--- src/rtl/uart_pkg.sv ---
// Shared UART definitions: receiver state encoding, frame width and the
// parity rule used by the receiver, the TX model and the scoreboard.
`timescale 1ns/1ps
package uart_pkg;

  localparam int DATA_BITS = 8;

  typedef enum logic [2:0] {
    IDLE,
    START,
    DATA,
    PARITY,
    STOP,
    BREAK
  } uart_state_e;

  // par_typ=0 yields XNOR-reduce, par_typ=1 yields XOR-reduce of the data.
  function automatic logic parity_bit(input logic [DATA_BITS-1:0] data,
                                      input logic par_typ);
    return par_typ ? (^data) : (~^data);
  endfunction

endpackage

--- src/rtl/uart_rx_sync.sv ---
// Two-flop synchroniser for an asynchronous serial line; both flops reset to
// the idle (high) level so reset never looks like a start bit.
`timescale 1ns/1ps
module uart_rx_sync (
  input  logic clk,
  input  logic reset,
  input  logic rx_async,
  output logic rx_sync
);

  logic rx_meta;

  always_ff @(posedge clk or negedge reset) begin
    if (!reset) begin
      rx_meta <= 1'b1;
      rx_sync <= 1'b1;
    end else begin
      rx_meta <= rx_async;
      rx_sync <= rx_meta;
    end
  end

endmodule

--- src/rtl/uart_rx.sv ---
// UART receiver: start, 8 data bits LSB first, optional parity, one stop bit.
// Define UART_RX_SYNC_EN to pass RX_IN through a 2-flop synchroniser first.
`timescale 1ns/1ps
module uart_rx #(
  parameter int CLKS_PER_BIT = 1,
  parameter int DATA_BITS    = 8
) (
  input  logic                 clk,
  input  logic                 reset,
  input  logic                 RX_IN,
  input  logic                 PAR_EN,
  input  logic                 PAR_TYP,
  output logic [DATA_BITS-1:0] P_DATA,
  output logic                 DATA_VALID,
  output logic                 PAR_ERR,
  output logic                 STOP_ERR,
  output logic                 Busy
);
  import uart_pkg::*;

  localparam int TICK_W = (CLKS_PER_BIT > 1) ? $clog2(CLKS_PER_BIT) : 1;
  localparam int BIT_W  = $clog2(DATA_BITS + 1);
  localparam logic [TICK_W-1:0] SAMPLE_TICK = TICK_W'((CLKS_PER_BIT - 1) / 2);
  localparam logic [TICK_W-1:0] LAST_TICK   = TICK_W'(CLKS_PER_BIT - 1);
  localparam logic [BIT_W-1:0]  LAST_BIT    = BIT_W'(DATA_BITS - 1);
  localparam logic [BIT_W-1:0]  ALL_BITS    = BIT_W'(DATA_BITS);

  logic rx;

`ifdef UART_RX_SYNC_EN
  uart_rx_sync u_sync (
    .clk      (clk),
    .reset    (reset),
    .rx_async (RX_IN),
    .rx_sync  (rx)
  );
`else
  assign rx = RX_IN;
`endif

  uart_state_e          state;
  logic [TICK_W-1:0]    tick;
  logic [BIT_W-1:0]     bit_cnt;
  logic [DATA_BITS-1:0] shift_reg;
  logic                 par_en_q;
  logic                 par_typ_q;
  logic                 par_err_q;

  logic              sample;
  logic              wrap;
  logic              data_done;
  logic [TICK_W-1:0] tick_nxt;

  assign sample   = (tick == SAMPLE_TICK);
  assign wrap     = (tick == LAST_TICK);
  assign tick_nxt = wrap ? '0 : tick + TICK_W'(1);
  // With one clock per bit the last sample and the wrap share an edge, so the
  // counter has not yet advanced; otherwise the sample came earlier in the bit.
  assign data_done = sample ? (bit_cnt == LAST_BIT) : (bit_cnt == ALL_BITS);

  always_ff @(posedge clk or negedge reset) begin
    if (!reset) begin
      state      <= IDLE;
      tick       <= '0;
      bit_cnt    <= '0;
      shift_reg  <= '0;
      par_en_q   <= 1'b0;
      par_typ_q  <= 1'b0;
      par_err_q  <= 1'b0;
      P_DATA     <= '0;
      DATA_VALID <= 1'b0;
      PAR_ERR    <= 1'b0;
      STOP_ERR   <= 1'b0;
      Busy       <= 1'b0;
    end else begin
      DATA_VALID <= 1'b0;
      case (state)
        IDLE: begin
          tick <= '0;
          if (!rx) begin
            par_en_q  <= PAR_EN;
            par_typ_q <= PAR_TYP;
            par_err_q <= 1'b0;
            bit_cnt   <= '0;
            Busy      <= 1'b1;
            // The detecting edge counts as tick 0 of the start bit.
            if (CLKS_PER_BIT == 1) begin
              state <= DATA;
            end else begin
              state <= START;
              tick  <= TICK_W'(1);
            end
          end
        end
        START: begin
          tick <= tick_nxt;
          if (sample && rx) begin
            state <= IDLE;
            tick  <= '0;
            Busy  <= 1'b0;
          end else if (wrap) begin
            state <= DATA;
          end
        end
        DATA: begin
          tick <= tick_nxt;
          if (sample) begin
            shift_reg <= {rx, shift_reg[DATA_BITS-1:1]};
            bit_cnt   <= bit_cnt + BIT_W'(1);
          end
          if (wrap && data_done) begin
            state <= par_en_q ? PARITY : STOP;
          end
        end
        PARITY: begin
          tick <= tick_nxt;
          if (sample) begin
            par_err_q <= (rx != parity_bit(shift_reg, par_typ_q));
          end
          if (wrap) begin
            state <= STOP;
          end
        end
        STOP: begin
          tick <= tick_nxt;
          if (sample) begin
            P_DATA     <= shift_reg;
            DATA_VALID <= 1'b1;
            PAR_ERR    <= par_err_q;
            STOP_ERR   <= ~rx;
            tick       <= '0;
            // Leaving at the sample point resynchronises to the next start edge.
            if (rx) begin
              state <= IDLE;
              Busy  <= 1'b0;
            end else begin
              state <= BREAK;
            end
          end
        end
        BREAK: begin
          tick <= '0;
          if (rx) begin
            state <= IDLE;
            Busy  <= 1'b0;
          end
        end
        default: begin
          state <= IDLE;
          tick  <= '0;
          Busy  <= 1'b0;
        end
      endcase
    end
  end

endmodule
--- config.mk ---
export PLATFORM = asap7
export DESIGN_NAME = uart_rx
export DESIGN_NICKNAME = d
export VERILOG_FILES = /design/src/rtl/uart_pkg.sv /design/src/rtl/uart_rx_sync.sv /design/src/rtl/uart_rx.sv
export SDC_FILE = /design/constraint.sdc
export NUM_CORES = 1
export LEC_CHECK = 0
export BUFFER_PORTS_ARGS = -buffer_cell BUFx4_ASAP7_75t_R
export CORE_MARGIN = 3
export CORE_UTILIZATION = 40
export CORNER = WC
export DETAILED_ROUTE_END_ITERATION = 10
export HOLD_SLACK_MARGIN = 15.0
export PLACE_DENSITY = 0.58
export SYNTH_ARGS = -nofsm -noshare
export SYNTH_HDL_FRONTEND = slang
export SYNTH_HIERARCHICAL = 1
export SYNTH_MINIMUM_KEEP_SIZE = 0
export SYNTH_SLANG_ARGS = --single-unit
export TNS_END_PERCENT = 30
--- constraint.sdc ---
# times in ps, capacitances in fF
create_clock -name clk -period 1030 [get_ports clk]
set_input_delay 51.5 -clock clk [delete_from_list [all_inputs] [get_ports clk]]
set_output_delay 51.5 -clock clk [all_outputs]
set_load 1 [all_outputs]
# After elaboration in Yosys (flattened, before gate mapping)
# Cells that the tools add are included.
dict set report totals {
  register_bits 31
  latchBits 0
  mem_bits_rw 0
  mem_bits_ro 0
  out_inout_bits 12
  mem_count 0
}
dict set report classes {
  add_sub_neg 2
  mul 0
  div_mod_pow 0
  order_cmp 0
  n_eq_ne 16
  shifts 0
  muxes 29
  n_bitwise 3
  reduce_logical 15
}
# cell count
set op_table {}
lappend op_table {{$mux 3} 9}
lappend op_table {{$pmux 3 s6} 1}
lappend op_table {{$ne 2x2->1 const B} 7}
lappend op_table {{$mux 1} 13}
lappend op_table {{$mux 4} 2}
lappend op_table {{$pmux 4 s2} 1}
lappend op_table {{$reduce_xnor 8->1} 1}
lappend op_table {{$reduce_xor 8->1} 1}
lappend op_table {{$eq 3x2->1 const B} 2}
lappend op_table {{$eq 3x3->1 const B} 2}
lappend op_table {{$reduce_and 2->1} 3}
lappend op_table {{$reduce_and 3->1} 2}
lappend op_table {{$reduce_and 6->1} 1}
lappend op_table {{$pmux 1 s5} 1}
lappend op_table {{$add 4x1->4 const B} 1}
lappend op_table {{$eq 4x3->1 const B} 1}
lappend op_table {{$eq 4x4->1 const B} 1}
lappend op_table {{$reduce_and 4->1} 1}
lappend op_table {{$reduce_bool 2->1} 2}
lappend op_table {{$eq 3x1->1 const B} 1}
lappend op_table {{$logic_not 3->1} 1}
lappend op_table {{$ne 3x3->1 const B} 1}
lappend op_table {{$not 1->1} 3}
lappend op_table {{$pmux 1 s3} 1}
lappend op_table {{other kinds (5)} 6}

# Depth between registers and ports, before layout
# Gate-level depths: netlist of the first run.
dict set report logic_depth {
  depth_word 5
  mapped_depth 6
}

# Worst setup path after synthesis of the first run
# No wires, ideal clock.
dict set report synth_path {
  kind {register to register}
  from {register shift_reg[6]}
  to {register par_err_q}
  arrival_time_ps 326.5
  required_time_ps 997.0
  setup_slack_ps 670.5
  stages_incl_launch_ff 7
  path_buffers 1
  path_cell_list {DFFASRHQNx1 > XNOR2x1 > XNOR2x1 > XNOR2x1 > XNOR2x1 > AO32x1 > BUFx3}
}
dict set report synth_between {
  elab_chain_cells 5
}
# element line_no
set synth_lines {}
lappend synth_lines {{start, declared} uart_rx.sv:44} ;# logic [DATA_BITS-1:0] shift_reg;
lappend synth_lines {{start signal, assigned} uart_rx.sv:108} ;# shift_reg <= {rx, shift_reg[DATA_BITS-1:1]};
lappend synth_lines {{$reduce_xnor 8->1 / $reduce_xor 8->1 (equally long branches)} uart_pkg.sv:20} ;# return par_typ ? (^data) : (~^data);
lappend synth_lines {{$mux 1 (*)} uart_pkg.sv:20}
lappend synth_lines {{$ne 1x1->1 (*)} uart_rx.sv:118} ;# par_err_q <= (rx != parity_bit(shift_reg, par_typ_q));
lappend synth_lines {{$mux 1 (*)} uart_rx.sv:117} ;# if (sample) begin
lappend synth_lines {{$pmux 1 s2 (*)} uart_rx.sv:77} ;# case (state)
lappend synth_lines {{end signal, assigned} uart_rx.sv:118}
lappend synth_lines {{end, declared} uart_rx.sv:47} ;# logic par_err_q;
# Every way passes the cells marked *; elsewhere a longest branch is shown, timed or not. The select of a mux whose other input is x is not followed.
# A chain may end at the register's enable or synchronous reset.

# Final worst setup path of the first run
dict set report layout_path {
  from {register state[2]}
  to {register P_DATA[0]}
}
dict set report layout_between {
  elab_chain_cells 2
}
# element line_no
set layout_lines {}
lappend layout_lines {{start, declared} uart_rx.sv:41} ;# uart_state_e state;
lappend layout_lines {{start signal, assigned} uart_rx.sv:112} ;# state <= par_en_q ? PARITY : STOP;
lappend layout_lines {{$eq 3x3->1} uart_rx.sv:77}
lappend layout_lines {{$reduce_and 2->1 (no line)} -}
lappend layout_lines {{end signal, assigned} uart_rx.sv:127} ;# P_DATA <= shift_reg;
lappend layout_lines {{end, declared} uart_rx.sv:13} ;# output logic [DATA_BITS-1:0] P_DATA,
# No other way between the ends.

==> Flow_metrics.wiki, run 1 <==
{| class="wikitable"
! Metric !! Value
|-
| Row count || 26
|-
| Final Hold Fails || 0
|-
| Starting density of the core || 42.1%
|-
| Setup slack on the worst flop-to-flop path || 602 ps
|-
| Synth Cell Area || 21.4 sq um
|-
| Worst r2r path cells || 3
|-
| Area of the core region || 50.8 sq um
|-
| Outcome || completed
|-
| Final HPWL DP || 262 um
|-
| Multi-input gate area || 8.47 sq um
|-
| Total CTS buffers || 5
|-
| Hold path depth || 3
|-
| Lkg Pwr || 230 nW
|-
| Area occupied by registers || 11.4 sq um
|-
| Register share of total power || 37.8%
|-
| Power density relative to cell area || 5560 nW/um^2
|-
| GR Overflow Total || 0
|-
| Number of cells produced by synthesis || 141
|-
| Total wirelength of the detailed-routed design || 363 um
|-
| Routed length per instance || 1.49 um
|-
| Setup violations, final || 0
|-
| Inserted Diodes || 0
|-
| Maximum number of pins on one net before global-route repair || 31
|-
| Share of cells above drive strength 1 || 31.3%
|-
| Top FF cell, synth || DFFASRHQNx1_ASAP7_75t_R
|-
| Net switching component of the power || 51.0 uW
|-
| Die width || 13.3 um
|-
| FILL cells || 261
|-
| Per-instance average area after synthesis || 0.152 sq um
|-
| Warnings, synthesis || 32
|-
| Endpoint arrival time on the critical path || 474 ps
|-
| Share of the clock period used by the worst path after layout || 41.6%
|-
| Placed cell areas || 25.2 sq um
|-
| Highest net fanout along the worst path || 21
|-
| Maximum number of buffers from clock root to sink || 2
|-
| Setup TNS || 0 ps
|-
| M3 Routed Length || 177 um
|-
| Global-route wire length before repair || 616 um
|-
| Leading cell types by total area after synthesis || DFFASRHQNx1_ASAP7_75t_R (53%), OA21x2_ASAP7_75t_R (6.7%), AOI21x1_ASAP7_75t_R (4.9%), NAND2x1_ASAP7_75t_R (4.9%), AND2x2_ASAP7_75t_R (4.1%)
|-
| Final net count || 196
|-
| Final critical delay including setup and external delays || 428 ps
|-
| Switching part of the total power || 34.7%
|-
| Total I/O pin count || 17
|-
| Register clock-pin slew on the reported worst setup and hold paths || 46 ps
|-
| Commonest cells post-synth || DFFASRHQNx1_ASAP7_75t_R (30), INVx1_ASAP7_75t_R (20), OA21x2_ASAP7_75t_R (14)
|-
| Total power draw || 147 uW
|-
| Total global-route track usage || 2.70%
|-
| Maximum vdd drop || 1.11 mV
|-
| Worst-case headroom to the max-slew limit || 14.0%
|-
| # DRC || 0
|-
| CTS Root Buffer Type || BUFx2_ASAP7_75t_R
|-
| Total iterations of the first detailed-routing run || 2
|-
| Slew of the pin with the lowest slew margin || 275 ps
|-
| Setup repair after global routing missed its margin || false
|-
| Yosys top cell by area || DFFASRHQNx1_ASAP7_75t_R
|-
| Average vias per placed instance || 5.28
|-
| Async set or reset register ratio after synthesis || 100%
|-
| Port buffer count || 16
|-
| Cell-internal power || 95.8 uW
|-
| DR vias || 1288
|-
| Crit path kind || reg -> reg
|-
| Hold path endpoint || par_typ_q
|-
| Post-cts repair resize count || 0
|-
| H-tree level count || 2
|-
| Post-Layout Inst Area || 26.4 sq um
|-
| Max_cap viols || 0
|-
| Number of different library cells in the post-synthesis netlist || 21
|-
| Capturing point of the worst reg2reg path || P_DATA[0]
|-
| Die extent in y || 13.3 um
|-
| Startpoint of the worst register-to-register path || state[2]
|-
| Routed length on M4 || 28 um
|-
| Critical path data required time || 1076 ps
|-
| Startpoint Class || register
|-
| Via count of the first global-routing pass || 1251
|-
| Min-Delay Startpoint || PAR_TYP
|-
| Worst min-delay path class || in -> reg
|-
| Signed area change from the synthesized netlist to the final layout || 23.7%
|-
| Wire length on M2 || 145 um
|-
| F_max || 2.34 GHz
|-
| Capturing element type of the critical path || register
|-
| Number of DRC markers in iteration 0 || 15
|-
| TritonCTS clock tree || built
|-
| Final RePlAce weighted congestion || 0.504
|-
| Fraction of synthesized cell area taken by the top area cell type || 53.2%
|-
| Post-detailed-route count of antenna-violating nets || 0
|-
| # clock sinks || 30
|-
| Skew-Pair Late Insertion Delay || 76 ps
|-
| Clock network power share || 13.7%
|-
| Most frequent cell after synthesis || DFFASRHQNx1_ASAP7_75t_R
|-
| Die Area || 177 sq um
|-
| Number of max-slew violations in the final report || 0
|-
| Register area share after synthesis || 53.2%
|-
| Clock Skews || 8.55 ps
|-
| Flop and latch count out of synthesis || 30
|-
| Combinational cell fraction of total power || 48.6%
|}
## cell usage in the layout (no fill, tap or decap), types with 6 or more instances in the layout
master / count
NAND2x1_ASAP7_75t_R: 12
AO21x1_ASAP7_75t_R: 9
OA21x2_ASAP7_75t_R: 14
TIEHIx1_ASAP7_75t_R: 30
INVx1_ASAP7_75t_R: 20
DFFASRHQNx1_ASAP7_75t_R: 30
AND2x2_ASAP7_75t_R: 10
BUFx4_ASAP7_75t_R: 16
AND3x1_ASAP7_75t_R: 6
BUFx2_ASAP7_75t_R: 10
AOI21x1_ASAP7_75t_R: 9
## worst max-delay path, cell delays in order, from the launching register on
cell,delay [ps]
DFFASRHQNx1_ASAP7_75t_R,118
INVx1_ASAP7_75t_R,45
AND3x1_ASAP7_75t_R,155
OA21x2_ASAP7_75t_R,74
## per-stage QoR
stage / instances / worst slack [ps] / hold WS [ps] / utilization (%)
3_5_place_dp: 231 / 607 / 81.7 / 49.7
6_report: 244 / 602 / 39.3 / 52.1
4_1_cts: 244 / 599 / 34.6 / 52.1
2_1_floorplan: 170 / 671 / 23.3 / -
3_3_place_gp: 231 / 611 / 81.1 / 49.7
5_1_grt: 244 / 588 / 32.8 / 52.1
## layer usage
layer	GRT usage (%)	up-vias	share of wire, %
M1	-	506	-
M7	0	-	0
M5	0.968	0	3.0
M2	5.67	719	40
M4	1.42	11	7.7
M3	5.11	52	49
M6	0	0	0
## final cells by class
class,count,share of cell area (%)
Clock buffer,7,2.92
Clock inverter,1,0.276
Inverter,21,3.53
Multi-Input combinational cell,82,32.0
Sequential cell,30,43.0
Tap cell,52,5.73
Tie cell,30,4.96
Timing Repair Buffer,21,7.55
## worst max-delay path by stage
stage | from | endpoint | slack, ps | cells after the start
after global routing | state[2] | P_DATA[7] | 588 | 3
after global placement | state[2] | P_DATA[3] | 611 | 3
after floorplan | shift_reg[6] | par_err_q | 671 | 6
after CTS | state[2] | P_DATA[7] | 599 | 3
after detailed placement | state[2] | P_DATA[2] | 607 | 3
final | state[2] | P_DATA[0] | 602 | 3
## cell families after synthesis
kind of cell | count (synthesis) | share of synthesized area (%)
AND/OR/NAND/NOR | 38 | 15.6
AO/OA/AOI/OAI | 35 | 16.9
flip-flops | 30 | 53.2
buffers and inverters | 28 | 6.96
XOR/XNOR | 9 | 7.09
other | 1 | 0.205
## power by group through the flow
| stage | Combinational [mW] | Clock [mW] | Sequential (mW) |
|---|---|---|---|
| finish | 0.0714 | 0.0201 | 0.0555 |
| global route | 0.0762 | 0.0215 | 0.0567 |
| CTS | 0.0728 | 0.0207 | 0.0556 |
| detailed placement | 0.0721 | 0 | 0.0564 |
| global placement | 0.0714 | 0 | 0.0562 |
| floorplan | 0.0598 | 0 | 0.0551 |
## what timing repair did
item,in CTS,in global routing
hold buffers,5,0
hold endpoints to repair,33,0
setup buffers,0,0
setup endpoints to repair,0,0
Note: power is estimated with default switching activity, not from simulation.
==> run 2: changes to the inputs <==
- ABC_AREA: unset -> 1
- PLACE_DENSITY: 0.58 -> 0.6
- clock period: 1030 -> 390 ps (I/O delays scaled with it)
==> Flow_metrics.wiki, run 2 <==
{| class="wikitable"
! Metric !! Value
|-
| Outcome || completed
|-
| # clock sinks || 30
|-
| Final critical delay including setup and external delays || 354 ps
|-
| Warnings, synthesis || 32
|-
| Final net count || 222
|-
| Total I/O pin count || 17
|-
| Worst min-delay path class || in -> async
|-
| Routed length on M4 || 27 um
|-
| Worst r2r path cells || 4
|-
| Setup slack on the worst flop-to-flop path || 36 ps
|-
| Via count of the first global-routing pass || 1358
|-
| Startpoint of the worst register-to-register path || state[2]
|-
| Flop and latch count out of synthesis || 30
|-
| Inserted Diodes || 0
|-
| Commonest cells post-synth || DFFASRHQNx1_ASAP7_75t_R (30), INVx1_ASAP7_75t_R (28), AO21x1_ASAP7_75t_R (27)
|-
| # DRC || 0
|-
| Leading cell types by total area after synthesis || DFFASRHQNx1_ASAP7_75t_R (50%), AO21x1_ASAP7_75t_R (10%), NOR2x1_ASAP7_75t_R (8.9%), INVx1_ASAP7_75t_R (5.4%), XOR2x2_ASAP7_75t_R (4.2%)
|-
| Row count || 27
|-
| DR vias || 1432
|-
| Fraction of synthesized cell area taken by the top area cell type || 50.1%
|-
| Setup TNS || 0 ps
|-
| Capturing element type of the critical path || register
|-
| FILL cells || 303
|-
| Share of the clock period used by the worst path after layout || 90.8%
|-
| M3 Routed Length || 186 um
|-
| Total global-route track usage || 2.73%
|-
| Endpoint arrival time on the critical path || 399 ps
|-
| Number of max-slew violations in the final report || 0
|-
| Die extent in y || 13.5 um
|-
| Global-route wire length before repair || 641 um
|-
| Port buffer count || 16
|-
| Number of different library cells in the post-synthesis netlist || 27
|-
| Register clock-pin slew on the reported worst setup and hold paths || 43 ps
|-
| CTS Root Buffer Type || BUFx2_ASAP7_75t_R
|-
| Skew-Pair Late Insertion Delay || 73 ps
|-
| H-tree level count || 2
|-
| Post-detailed-route count of antenna-violating nets || 0
|-
| Post-cts repair resize count || 0
|-
| Final RePlAce weighted congestion || 0.515
|-
| Most frequent cells in the layout || DFFASRHQNx1_ASAP7_75t_R (30), TIEHIx1_ASAP7_75t_R (30), INVx1_ASAP7_75t_R (28), AO21x1_ASAP7_75t_R (27), NOR2x1_ASAP7_75t_R (23)
|-
| GR Overflow Total || 0
|-
| Crit path kind || reg -> reg
|-
| Total wirelength of the detailed-routed design || 383 um
|-
| Number of cells produced by synthesis || 158
|-
| Most frequent cell after synthesis || DFFASRHQNx1_ASAP7_75t_R
|-
| Maximum number of buffers from clock root to sink || 2
|-
| Critical path data required time || 435 ps
|-
| Per-instance average area after synthesis || 0.144 sq um
|-
| Die width || 13.5 um
|-
| Top FF cell, synth || DFFASRHQNx1_ASAP7_75t_R
|-
| Maximum vdd drop || 3.27 mV
|-
| Maximum number of pins on one net before global-route repair || 31
|-
| TritonCTS clock tree || built
|-
| Starting density of the core || 41.5%
|-
| Number of DRC markers in iteration 0 || 55
|-
| Final Hold Fails || 0
|-
| Clock Skews || 7.71 ps
|-
| Synth Cell Area || 22.7 sq um
|-
| Share of cells above drive strength 1 || 25.8%
|-
| Area of the core region || 54.7 sq um
|-
| Total CTS buffers || 5
|-
| Worst-case headroom to the max-slew limit || 36.7%
|-
| Routed length per instance || 1.41 um
|-
| Average vias per placed instance || 5.28
|-
| Async set or reset register ratio after synthesis || 100%
|-
| Final HPWL DP || 299 um
|-
| Die Area || 183 sq um
|-
| Lkg Pwr || 262 nW
|-
| Max_cap viols || 0
|-
| Setup crit start || state[2]
|-
| Highest net fanout along the worst path || 15
|-
| Setup repair after global routing missed its margin || false
|-
| Power density relative to cell area || 14400 nW/um^2
|-
| Capturing point of the worst reg2reg path || shift_reg[4]
|-
| F_max || 2.82 GHz
|-
| Total power draw || 408 uW
|-
| Total iterations of the first detailed-routing run || 3
|-
| Setup violations, final || 0
|-
| Slew of the pin with the lowest slew margin || 203 ps
|-
| Yosys top cell by area || DFFASRHQNx1_ASAP7_75t_R
|-
| Startpoint Class || register
|-
| Signed area change from the synthesized netlist to the final layout || 24.8%
|-
| Wire length on M2 || 161 um
|-
| Register area share after synthesis || 50.1%
|}
-- run 2: logic make-up (layout without fill, tap and decap cells) --
family	Yosys count	in the layout	share of synthesized area [%]
AND/OR/NAND/NOR	45	45	18.7
AO/OA/AOI/OAI	38	38	16.4
buffers and inverters	35	65	8.23
flip-flops	30	30	50.1
XOR/XNOR	9	9	6.36
other	1	30	0.193
-- run 2: per-layer routing --
metal	track usage [%]	part of all wire, %
M2	5.91	42
M3	5.12	49
M4	1.27	7.0
M5	0.978	2.1
M6	0	0
M7	0	0
-- run 2: power breakdown --
| part | switching [mW] | internal [mW] |
|---|---|---|
| Clock | 0.0230 | 0.0270 |
| Combinational | 0.109 | 0.115 |
| Sequential | 0.0268 | 0.107 |
| Total | 0.159 | 0.249 |
-- run 2: worst max path at each step --
stage,depth (start not counted),to,slack (ps)
after global placement,5,state[1],47
final,4,shift_reg[4],36
after floorplan,5,shift_reg[7],46
after detailed placement,5,bit_cnt[3],41
after CTS,4,shift_reg[5],36
after global routing,5,state[1],25
-- run 2: final cells by class --
| cell class | instances | area [sq um] | area share, % |
|---|---|---|---|
| sequential | 30 | 11.4 | 40.2 |
| multi-input combinational | 92 | 9.40 | 33.2 |
| timing repair buffer | 27 | 2.45 | 8.65 |
| tap | 54 | 1.57 | 5.56 |
| inverter | 31 | 1.43 | 5.05 |
| tie | 30 | 1.31 | 4.63 |
| clock buffer | 7 | 0.773 | 2.73 |
-- run 2: critical path, stage by stage, from the launching register on --
cell,delay [ps]
DFFASRHQNx1_ASAP7_75t_R,147
AND3x4_ASAP7_75t_R,76
BUFx3_ASAP7_75t_R,52
NOR2x1_ASAP7_75t_R,21
AO21x1_ASAP7_75t_R,26
-- run 2: per-stage QoR --
step	cell area [sq um]	hold slack, ps	utilization (%)	instances	worst slack [ps]
after CTS	28.3	30.6	51.7	271	35.9
after global placement	27.0	48.6	49.3	256	46.9
after global routing	28.3	28.2	51.7	271	25.4
final	28.3	30.2	51.7	271	35.8
after detailed placement	27.0	49.3	49.3	256	41.3
after floorplan	24.0	-8.75	-	187	45.7
-- run 2: what timing repair did --
item | 4_1_cts | 5_1_grt
hold endpoints to repair | 33 | 0
hold buffers | 8 | 0
setup buffers | 0 | 0
